<file path="src/rtl/tpulse_monitor.sv">
// tpulse_monitor
//    Receiving end of a counter terminal-pulse stream. Measures the number of
//    clk cycles between successive rising edges of tpulse_in, compares each
//    measured period with a loadable expected value, and tracks mismatches,
//    pulse count and loss of the pulse stream.
//
//    Optional feature macro: TPULSE_MON_HIST_EN
//       defined   : period_min / period_max track the extremes of reported periods
//       undefined : period_min tied to all ones, period_max tied to zero
//
// Ports
//    clk           in   system clock, rising edge
//    reset         in   synchronous active-high reset
//    tpulse_in     in   terminal pulse (may be held high for several cycles)
//    expect_load   in   load strobe for expected period
//    expect_value  in   expected period, WIDTH bits (zero-extended to CW)
//    period_out    out  last measured period
//    period_valid  out  one-cycle strobe when period_out updates
//    match         out  last measured period equalled expected
//    mismatch_cnt  out  saturating mismatch count
//    pulse_cnt     out  wrapping count of detected pulse edges
//    timeout       out  pulse stream lost (level)
//    period_min    out  smallest reported period
//    period_max    out  largest reported period
//
// state   | meaning
// --------+-----------------------------------------------------------
// IDLE    | waiting for the first edge; no period reference yet
// MEASURE | counting cycles since the last edge
// LOST    | no edge for TIMEOUT cycles; counter parked at TIMEOUT

module tpulse_monitor #(
   parameter int WIDTH   = 8,
   parameter int CW      = 9,
   parameter int TIMEOUT = 511
) (
   input  logic             clk,
   input  logic             reset,
   input  logic             tpulse_in,
   input  logic             expect_load,
   input  logic [WIDTH-1:0] expect_value,
   output logic [CW-1:0]    period_out,
   output logic             period_valid,
   output logic             match,
   output logic [7:0]       mismatch_cnt,
   output logic [15:0]      pulse_cnt,
   output logic             timeout,
   output logic [CW-1:0]    period_min,
   output logic [CW-1:0]    period_max
);

   localparam logic [1:0] S_IDLE    = 2'd0;
   localparam logic [1:0] S_MEASURE = 2'd1;
   localparam logic [1:0] S_LOST    = 2'd2;

   localparam logic [CW-1:0] CNT_ONE  = CW'(1);
   localparam logic [CW-1:0] CNT_LAST = CW'(TIMEOUT - 1);

   logic [1:0]    state_q, state_d;
   logic          prev_q, prev_d;
   logic [CW-1:0] cnt_q, cnt_d;
   logic [CW-1:0] expected_q, expected_d;
   logic [CW-1:0] period_q, period_d;
   logic          valid_q, valid_d;
   logic          match_q, match_d;
   logic [7:0]    mism_q, mism_d;
   logic [15:0]   pcnt_q, pcnt_d;
   logic          timeout_q, timeout_d;
   logic          edge_det;

`ifdef TPULSE_MON_HIST_EN
   logic [CW-1:0] pmin_q, pmin_d;
   logic [CW-1:0] pmax_q, pmax_d;
`endif

   // prev resets high so a level held through reset is not seen as an edge
   assign edge_det = tpulse_in & ~prev_q;

   always_comb begin
      state_d    = state_q;
      prev_d     = tpulse_in;
      cnt_d      = cnt_q;
      expected_d = expected_q;
      period_d   = period_q;
      valid_d    = 1'b0;
      match_d    = match_q;
      mism_d     = mism_q;
      pcnt_d     = pcnt_q;
      timeout_d  = timeout_q;
`ifdef TPULSE_MON_HIST_EN
      pmin_d     = pmin_q;
      pmax_d     = pmax_q;
`endif

      if (edge_det) begin
         pcnt_d = pcnt_q + 16'd1;
      end

      case (state_q)
         S_IDLE: begin
            if (edge_det) begin
               state_d = S_MEASURE;
               cnt_d   = CNT_ONE;
            end
         end
         S_MEASURE: begin
            if (edge_det) begin
               period_d = cnt_q;
               valid_d  = 1'b1;
               match_d  = (cnt_q == expected_q);
               cnt_d    = CNT_ONE;
               if ((cnt_q != expected_q) && (mism_q != 8'hFF)) begin
                  mism_d = mism_q + 8'd1;
               end
`ifdef TPULSE_MON_HIST_EN
               if (cnt_q < pmin_q) pmin_d = cnt_q;
               if (cnt_q > pmax_q) pmax_d = cnt_q;
`endif
            end else begin
               // lands on TIMEOUT when the stream is declared lost, then holds
               cnt_d = cnt_q + CNT_ONE;
               if (cnt_q == CNT_LAST) begin
                  state_d   = S_LOST;
                  timeout_d = 1'b1;
               end
            end
         end
         S_LOST: begin
            // recovery edge only restarts the measurement; no period reported
            if (edge_det) begin
               state_d   = S_MEASURE;
               cnt_d     = CNT_ONE;
               timeout_d = 1'b0;
            end
         end
         default: begin
            state_d = S_IDLE;
            cnt_d   = '0;
         end
      endcase

      // the compare above used the old expected value; the clears win
      if (expect_load) begin
         expected_d = CW'(expect_value);
         match_d    = 1'b0;
         mism_d     = 8'd0;
`ifdef TPULSE_MON_HIST_EN
         pmin_d     = '1;
         pmax_d     = '0;
`endif
      end
   end

   always_ff @(posedge clk) begin
      if (reset) begin
         state_q    <= S_IDLE;
         prev_q     <= 1'b1;
         cnt_q      <= '0;
         expected_q <= '0;
         period_q   <= '0;
         valid_q    <= 1'b0;
         match_q    <= 1'b0;
         mism_q     <= 8'd0;
         pcnt_q     <= 16'd0;
         timeout_q  <= 1'b0;
      end else begin
         state_q    <= state_d;
         prev_q     <= prev_d;
         cnt_q      <= cnt_d;
         expected_q <= expected_d;
         period_q   <= period_d;
         valid_q    <= valid_d;
         match_q    <= match_d;
         mism_q     <= mism_d;
         pcnt_q     <= pcnt_d;
         timeout_q  <= timeout_d;
      end
   end

`ifdef TPULSE_MON_HIST_EN
   always_ff @(posedge clk) begin
      if (reset) begin
         pmin_q <= '1;
         pmax_q <= '0;
      end else begin
         pmin_q <= pmin_d;
         pmax_q <= pmax_d;
      end
   end

   assign period_min = pmin_q;
   assign period_max = pmax_q;
`else
   assign period_min = '1;
   assign period_max = '0;
`endif

   assign period_out   = period_q;
   assign period_valid = valid_q;
   assign match        = match_q;
   assign mismatch_cnt = mism_q;
   assign pulse_cnt    = pcnt_q;
   assign timeout      = timeout_q;

endmodule
</file>
<file path="config.mk">
export PLATFORM = asap7
export DESIGN_NAME = tpulse_monitor
export DESIGN_NICKNAME = d
export VERILOG_FILES = /design/src/rtl/tpulse_monitor.sv
export SDC_FILE = /design/constraint.sdc
export NUM_CORES = 1
export LEC_CHECK = 0
export ABC_AREA = 1
export BUFFER_PORTS_ARGS = -buffer_cell BUFx2_ASAP7_75t_R
export CELL_PAD_IN_SITES_DETAIL_PLACEMENT = 1
export CELL_PAD_IN_SITES_GLOBAL_PLACEMENT = 1
export CORE_MARGIN = 3
export CORE_UTILIZATION = 26
export CORNER = BC
export DETAILED_ROUTE_END_ITERATION = 10
export GPL_TIMING_DRIVEN = 0
export PLACE_DENSITY_LB_ADDON = 0.1
export RECOVER_POWER = 100
export SLEW_MARGIN = 20
export SYNTH_ARGS = -nofsm -noshare
export SYNTH_HDL_FRONTEND = slang
export SYNTH_SLANG_ARGS = --single-unit
</file>
<file path="constraint.sdc">
# times in ps, capacitances in fF
create_clock -name clk -period 390 [get_ports clk]
set_input_delay 19.5 -clock clk [delete_from_list [all_inputs] [get_ports clk]]
set_output_delay 19.5 -clock clk [all_outputs]
set_load 2 [all_outputs]
</file>
==> results of run 1 <==
==> final timing paths <==
| path | startpoint | to | slack [ps] |
|---|---|---|---|
| worst max-delay path | prev_q | cnt_q[5] | 158 |
| worst min-delay path | expect_value[4] | expected_q[4] | 1 |
| worst max register to register | prev_q | cnt_q[5] | 158 |
| worst min register to register | pulse_cnt[14] | pulse_cnt[14] | 41 |
==> critical path, cell delays in order, from the launching register on <==
cell      delay (ps)
DFFHQNx1          39
NAND2x1           34
INVx1             40
NOR2x1            30
INVx1             25
AO21x1            21
AO21x1            20
OAI21x1           10
==> power by group <==
part           switching (mW)  internal, mW
clock network          0.0752        0.0449
logic                  0.0264        0.0229
registers             0.00450         0.219
==> sequential cells by signal, summed over array words and instances, names as in the netlist, 2 cells and up <==
signal / flops
state_q: 2
pulse_cnt: 16
mismatch_cnt: 8
period_out: 9
expected_q: 8
cnt_q: 9
==> cell type report <==
type,instances,area share (%)
repair buffers,62,8.659
flip-flops and latches,56,31.28
plain buffers,27,3.939
well taps,94,5.251
tie cells,18,1.508
clock inverters,1,0.1397
multi-input cells,214,42.65
inverters,61,5.140
clock buffers,7,1.425
==> logic make-up after synthesis <==
kind of cell              Yosys count  synth area share [%]
and+or+nand+nor                   118                 25.71
xor gates and xnor gates           17                 6.402
AOI/OAI and AO/OA                  79                 19.34
DFF                                56                 37.35
buffers and inverters              88                 11.00
other                               2                0.2001
==> metrics by stage <==
stage,util [%],hold WS (ps),worst slack [ps],instances
detailed placement,30.89,39.20,197.8,517
global placement,30.89,39.08,200.2,517
floorplan,-,24.74,217.1,376
CTS,31.92,0.2370,197.8,537
global route,31.87,0.2424,141.2,540
finish,31.87,1.424,157.8,540
==> placed cells by master (no fill, tap or decap), drive strengths merged <==
cell type,instances
BUF,96
INV,62
DFFHQN,56
NAND2,42
NOR2,39
OA21,22
AO21,17
AOI21,15
XOR2,13
OAI21,12
OA211,11
AND3,11
AND2,9
TIELO,9
TIEHI,9
OR4,8
NAND3,5
XNOR2,4
OR2,2
AND4,2
AOI211,1
AO32,1
==> per-layer routing <==
layer	GRT usage, %	vias to the layer above	part of all wire, %
M1	-	1264	-
M6	0	0	0
M4	2.006	41	7.6
M2	7.277	1628	41
M5	1.263	0	4.7
M7	0	-	0
M3	7.251	92	47
==> repair_timing <==
action                                 CTS  global route
hold buffers                            12             3
setup endpoints to repair                0             0
gates resized for setup                  0             0
endpoints found under the hold margin   12             3
==> run_results.csv, run 1 <==
group,metric,value,unit
synth,synth_ff_type,"DFFHQNx1",
final_layout,diodes,0,
synth,synthTopCellsByCount,"DFFHQNx1 (56), INVx1 (56), NAND2x1 (40)",
worst_hold_path,hold_path_class,"input pin to flop",
global_route,grt_pass1_vias,2996,
clock_tree,htreeDepth,2,
floorplanning,die_height,18.97,um
final_layout,drive_gt1_share,35.20,%
timing,tightestPinTransition,67.67,ps
status,run_status,"complete, no violations",
drt,detail_route.drc_violations,0,
synth,yosysWarnings,1,
timing,tns,0,ps
synth,synth_top_area_share,37.35,%
timing,drv_slew,0,
drt,avgRoutedWirePerCell,2.004,um
floorplanning,ioPinCount,66,
timing,finalCritPeriodShare,59.55,%
drt,wirelength,1082,um
drt,via_count,3025,
timing,setup_viol,0,
synth,syn_area_per_cell,0.1215,sq um
timing,hold_violations,0,
synth,synth_seq_cells,56,
drt,m4_length,82,um
floorplanning,rows,47,
placed_design,place.gp.congestion,0.5090,
setup_path,worstSetupStartpointType,"flop",
placed_design,place_hpwl,868.1,um
floorplanning,coreArea,163.8,sq um
clock_tree,clk_path_buf_depth,2,
drt,wl_m3,504,um
drt,drt_iter0_drc,25,
synth,synth_area_leaders,"DFFHQNx1 (37%), NAND2x1 (8.0%), NOR2x1 (6.8%), INVx1 (5.6%), OA21x2 (5.1%)",
timing,maxClockFrequency,4306,MHz
setup_path,critPathCaptureType,"flop",
timing,period_needed,232.2,ps
final_layout,syn2layout_area_growth,19.37,%
synth,seq_area_frac_synth,37.35,%
clock_tree,cts_setup_buffers,0,
clock_tree,cts_inserted_buffers,5,
clock_tree,cts_sinks,56,
clock_tree,clk_pin_slew,25,ps
synth,synthDistinctLibCells,30,
floorplanning,die-width,18.97,um
global_route,grt_pass1_wl,1646,um
setup_path,critPathKind,"flop to flop",
synth,postSynthCellCount,360,
placed_design,port_buffers,47,
global_route,grt_start_max_net_pins,17,
synth,netlist.top_cell.by_area,"DFFHQNx1",
floorplanning,fp.dieArea,359.8,sq um
final_layout,fin_area,52.20,sq um
global_route,track_usage,3.657,%
synth,async_flop_share,0,%
worst_hold_path,min_path_cells,3,
timing,slew_headroom,78.85,%
drt,wl_m2,444,um
timing,fin_skew,4.129,ps
power,ir_drop,1873,uV
setup_path,required,426,ps
drt,ant_nets,0,
global_route,overflow,0,
setup_path,crit_fanout,9,
setup_path,r2r_cells,7,
final_layout,regArea,16.33,sq um
power,leakage,32.41,nW
setup_path,cp.arrival,268,ps
placed_design,place_area,50.59,sq um
drt,viasPerCell,5.602,
timing,rsz0062_at_grt,"no",
clock_tree,clk_latency,47,ps
clock_tree,cts_tree,"done",
final_layout,fill_cells,1003,
final_layout,multiInputGateArea,22.26,sq um
drt,firstDrtPassIters,3,
power,design_power_total,0.3931,mW
synth,netlist_area,43.73,sq um
final_layout,layout.nets,457,
flow_run,maxCapViolCount,0,
clock_tree,cts-root-buf,"BUFx4",
power,cellPowerDensity,7532,nW/um^2
floorplanning,start_util,26.70,%
No activity file was read; power rests on OpenSTA's default activity.
==> run 2, diff against run 1 <==
--- a/config.mk
+++ b/config.mk
@@ -5,7 +5,7 @@
 export SDC_FILE = /design/constraint.sdc
 export NUM_CORES = 1
 export LEC_CHECK = 0
-export ABC_AREA = 1
+export ABC_AREA = 0
 export BUFFER_PORTS_ARGS = -buffer_cell BUFx2_ASAP7_75t_R
 export CELL_PAD_IN_SITES_DETAIL_PLACEMENT = 1
 export CELL_PAD_IN_SITES_GLOBAL_PLACEMENT = 1
==> constraint.sdc (replaced) <==
# times in ps, capacitances in fF
create_clock -name clk -period 225 [get_ports clk]
set_input_delay 11.25 -clock clk [delete_from_list [all_inputs] [get_ports clk]]
set_output_delay 11.25 -clock clk [all_outputs]
set_load 2 [all_outputs]
==> run_results.csv, run 2 <==
group,metric,value,unit
synth,synthMostInstantiatedCell,"DFFHQNx1",
timing,maxClockFrequency,4651,MHz
timing,fin_skew,3.498,ps
timing,slew_headroom,83.65,%
setup_path,critPathCaptureType,"flop",
final_layout,layout.nets,428,
synth,synth_top_area_share,40.26,%
drt,firstDrtPassIters,4,
setup_path,crit_fanout,10,
power,leakage,32.18,nW
setup_path,cp.arrival,253,ps
worst_hold_path,hold_path_class,"input pin to flop",
clock_tree,cts_sinks,56,
placed_design,port_buffers,47,
placed_design,place_hpwl,777.9,um
final_layout,fin_area,49.63,sq um
timing,hold_violations,0,
timing,finalCritPeriodShare,95.56,%
synth,netlist_area,40.56,sq um
synth,netlist.top_cell.by_area,"DFFHQNx1",
final_layout,diodes,0,
global_route,track_usage,3.644,%
clock_tree,cts_tree,"done",
global_route,overflow,0,
clock_tree,cts-root-buf,"BUFx4",
setup_path,worstSetupStartpointType,"flop",
synth,syn_area_per_cell,0.1252,sq um
drt,viasPerCell,5.628,
synth,synthDistinctLibCells,35,
synth,synth_seq_cells,56,
synth,yosysWarnings,1,
floorplanning,fp.dieArea,341.9,sq um
setup_path,required,263,ps
final_layout,instances_no_fill,506,
floorplanning,rows,45,
clock_tree,htreeDepth,2,
synth,seq_area_frac_synth,40.26,%
final_layout,syn2layout_area_growth,22.36,%
timing,rsz0062_at_grt,"no",
timing,setup_viol,0,
global_route,grt_pass1_vias,2896,
clock_tree,cts_inserted_buffers,5,
flow_run,maxCapViolCount,0,
drt,detail_route.drc_violations,0,
floorplanning,ioPinCount,66,
synth,async_flop_share,0,%
placed_design,place.gp.congestion,0.5248,
drt,avgRoutedWirePerCell,2.000,um
power,cellPowerDensity,13720,nW/um^2
floorplanning,die-width,18.49,um
final_layout,drive_gt1_share,40.63,%
global_route,grt_pass1_wl,1556,um
final_layout,mostFrequentLayoutCell,"BUFx2",
synth,synthTopCellsByCount,"DFFHQNx1 (56), INVx1 (46), NAND2x1 (31)",
timing,tns,0,ps
synth,synth_ff_type,"DFFHQNx1",
drt,ant_nets,0,
drt,via_count,2848,
floorplanning,start_util,26.88,%
drt,wirelength,1012,um
floorplanning,coreArea,150.9,sq um
synth,synth_area_leaders,"DFFHQNx1 (40%), NAND2x1 (6.7%), OA211x2 (5.8%), INVx1 (5.0%), BUFx2 (4.5%)",
final_layout,largest_reg_flops,16,
synth,postSynthCellCount,324,
final_layout,layout_common_cells,"BUFx2 (98), DFFHQNx1 (56), INVx1 (46), NAND2x1 (32), OA211x2 (20)",
drt,drt_iter0_drc,64,
timing,period_needed,215.0,ps
global_route,grt_start_max_net_pins,16,
placed_design,place_area,47.31,sq um
clock_tree,clk_latency,47,ps
setup_path,critPathKind,"flop to flop",
placed_design,place_inst,477,
clock_tree,clk_path_buf_depth,2,
status,run_status,"complete, no violations",
clock_tree,clk_pin_slew,23,ps
floorplanning,die_height,18.49,um
clock_tree,cts_setup_buffers,0,
power,ir_drop,3312,uV
timing,drv_slew,0,
timing,tightestPinTransition,52.33,ps
## run 2: worst paths after layout
kind	to	cells past startpoint	slack, ps	start
setup / recovery	mismatch_cnt[2]	6	10	cnt_q[3]
hold / removal	mismatch_cnt[0]	3	5	expect_load
setup reg to reg	mismatch_cnt[2]	6	10	cnt_q[3]
hold reg to reg	pulse_cnt[12]	1	44	pulse_cnt[12]
## run 2: routing by layer
layer  global-route usage (%)  routed length (um)  share of wire, %
M5                      1.341                  51               5.0
M3                      6.990                 461                46
M2                      7.144                 397                39
M6                          0                   0                 0
M4                      2.346                 102                10
M7                          0                   0                 0
## run 2: kinds of logic (layout without fill, tap and decap cells)
logic type	count (synthesis)	after routing	synth area share [%]
AOI/OAI and AO/OA	58	58	15.85
xor gates and xnor gates	14	14	5.643
buffers and inverters	79	155	11.61
DFF	56	56	40.26
other	2	18	0.2157
and+or+nand+nor	115	115	26.42
## run 2: critical path, cell delays in order (launching register included)
cell and delay [ps]:
DFFHQNx1 60, XOR2x2 30, OR4x1 31, OR3x1 30
BUFx6f 19, NAND2x1 13, AND3x2 21
## run 2: cell type report
| type | instances | area (sq um) |
|---|---|---|
| plain buffers | 33 | 2.654 |
| clock buffers | 7 | 0.8165 |
| fillers | 931 | 101.3 |
| inverters | 46 | 2.012 |
| multi-input cells | 187 | 19.38 |
| flip-flops and latches | 56 | 16.33 |
| well taps | 90 | 2.624 |
| tie cells | 18 | 0.7873 |
| repair buffers | 69 | 5.030 |
## run 2: report_power, final
part	internal [mW]	switching, mW	total [mW]
logic	0.0424	0.0427	0.0852
registers	0.380	0.00504	0.385
clock network	0.0896	0.121	0.211
total	0.512	0.169	0.681
## run 2: stage by stage
stage | power [mW] | util [%] | setup slack [ps] | hold slack (ps)
after floorplan | 0.4634 | - | 27.46 | 16.49
after global placement | 0.4780 | 31.35 | 11.55 | 31.67
after detailed placement | 0.4781 | 31.35 | 11.37 | 31.72
after CTS | 0.6887 | 32.96 | 13.00 | 2.630
after global routing | 0.7046 | 32.89 | 4.669 | 3.992
final | 0.6812 | 32.89 | 9.991 | 5.197
## run 2: repair_timing
item | in CTS | in global routing
hold buffers | 22 | 0
hold endpoints to repair | 10 | 0
resized for setup | 0 | 0
setup endpoints to repair | 0 | 0
==> run 3, diff against run 2 <==
--- a/config.mk
+++ b/config.mk
@@ -9,7 +9,7 @@
 export BUFFER_PORTS_ARGS = -buffer_cell BUFx2_ASAP7_75t_R
 export CELL_PAD_IN_SITES_DETAIL_PLACEMENT = 1
 export CELL_PAD_IN_SITES_GLOBAL_PLACEMENT = 1
-export CORE_MARGIN = 3
+export CORE_MARGIN = 0.5
 export CORE_UTILIZATION = 26
 export CORNER = BC
 export DETAILED_ROUTE_END_ITERATION = 10
==> constraint.sdc (replaced) <==
# times in ps, capacitances in fF
create_clock -name clk -period 216 [get_ports clk]
set_input_delay 10.8 -clock clk [delete_from_list [all_inputs] [get_ports clk]]
set_output_delay 10.8 -clock clk [all_outputs]
set_load 2 [all_outputs]
==> run_results.csv, run 3 (same netlist as run 2, synthesis figures left out) <==
group,metric,value,unit
placed_design,post-place-ws,2.357,ps
floorplanning,start_util,26.30,%
final_layout,largest_reg_flops,16,
clock_tree,clk_path_buf_depth,2,
status,run_status,"complete, no violations",
timing,maxClockFrequency,4768,MHz
timing,tightestPinTransition,55.78,ps
setup_path,r2r_slack,6,ps
floorplanning,die_height,13.49,um
placed_design,place_area,47.37,sq um
flow_run,maxCapViolCount,0,
setup_path,worstSetupStartpointType,"flop",
final_layout,fin_area,49.69,sq um
final_layout,diodes,0,
timing,whs,3.033,ps
timing,slew_headroom,82.57,%
timing,hold_violations,0,
timing,setup_viol,0,
clock_tree,clk_latency,46,ps
worst_hold_path,hold_path_class,"input pin to flop",
floorplanning,die-width,13.49,um
setup_path,critPathKind,"flop to flop",
floorplanning,ioPinCount,66,
global_route,grt_start_max_net_pins,16,
timing,drv_slew,0,
power,design_power_total,0.6966,mW
timing,layout_setup_ws,6.278,ps
clock_tree,htreeDepth,2,
final_layout,mostFrequentLayoutCell,"BUFx2",
power,cellPowerDensity,14020,nW/um^2
final_layout,post-route-util,32.21,%
floorplanning,coreArea,154.3,sq um
final_layout,layout.nets,428,
timing,fin_skew,2.734,ps
placed_design,place.gp.congestion,0.5338,
placed_design,place_hpwl,619.6,um
setup_path,r2r_cells,6,
drt,drt_iter0_drc,57,
drt,avgRoutedWirePerCell,1.664,um
clock_tree,cts_inserted_buffers,5,
drt,viasPerCell,5.640,
placed_design,place_inst,479,
drt,ant_nets,0,
clock_tree,cts_resized,0,
setup_path,critPathCaptureType,"flop",
floorplanning,rows,46,
drt,via_count,2871,
timing,rsz0062_at_grt,"no",
clock_tree,cts-root-buf,"BUFx4",
setup_path,worstPathCellList,"XOR2x2, OR4x1, OR3x1, BUFx6f, NAND2x2, AND3x2",
placed_design,port_buffers,47,
final_layout,drive_gt1_share,41.01,%
drt,firstDrtPassIters,3,
final_layout,layout_common_cells,"BUFx2 (100), DFFHQNx1 (56), INVx1 (46), NAND2x1 (31), OA211x2 (20)",
worst_hold_path,min_path_cells,3,
global_route,overflow,0,
setup_path,cp.arrival,249,ps
clock_tree,cts_sinks,56,
timing,finalCritPeriodShare,97.09,%
timing,period_needed,209.7,ps
setup_path,slowest_stage,"DFFHQNx1",
drt,detail_route.drc_violations,0,
clock_tree,clk_pin_slew,22,ps
final_layout,instances_no_fill,509,
floorplanning,fp.dieArea,182.0,sq um
global_route,grt_pass1_wl,1385,um
power,ir_drop,3023,uV
drt,wirelength,847,um
setup_path,crit_fanout,10,
power,leakage,32.13,nW
clock_tree,cts_tree,"done",
final_layout,syn2layout_area_growth,22.50,%
setup_path,max_stage_delay,58,ps
global_route,track_usage,6.058,%
global_route,grt_pass1_vias,2992,
timing,tns,0,ps
setup_path,required,255,ps
clock_tree,cts_setup_buffers,0,
[run 3: cell count changes in the layout (fill, tap and decap cells not counted), sizes merged]
cell,previous run,this run
BUF,109,110
[run 3: layout make-up]
class	instances	area, sq um
Buffer	33	2.639
Tie cell	18	0.7873
Tap cell	92	2.683
Inverter	46	2.012
Sequential cell	56	16.33
Fill cell	944	104.6
Clock buffer	8	0.7727
Multi-Input combinational cell	187	19.44
Timing Repair Buffer	69	5.030
[run 3: worst max-delay path: cells and delay by family, from the launching register on]
family,cells,cell delay [ps]
AND/OR/NAND/NOR,4,92
flip-flops,1,58
XOR/XNOR,1,29
buffers and inverters,1,20
[run 3: routing by layer]
layer	share of wire [%]	routed length, um	global-route usage, %
M7	0	0	0
M6	0	0	0
M5	3.7	31	2.098
M4	5.8	49	2.566
M3	48	404	12.03
M2	43	361	12.86
[run 3: worst paths after layout]
path	start	endpoint
max reg2reg	cnt_q[3]	mismatch_cnt[2]
min	expect_load	mismatch_cnt[0]
max	cnt_q[3]	mismatch_cnt[2]
min reg2reg	pulse_cnt[12]	pulse_cnt[12]
[run 3: report_power, final]
group / total (mW) / internal [mW] / switching [mW]
clock: 0.207 / 0.0791 / 0.128
combinational: 0.0885 / 0.0442 / 0.0443
sequential: 0.401 / 0.396 / 0.00528
total: 0.697 / 0.519 / 0.178
[run 3: timing repair]
action,4_1_cts,5_1_grt
endpoints found under the hold margin,10,0
setup endpoints to repair,0,0
hold buffers,22,0
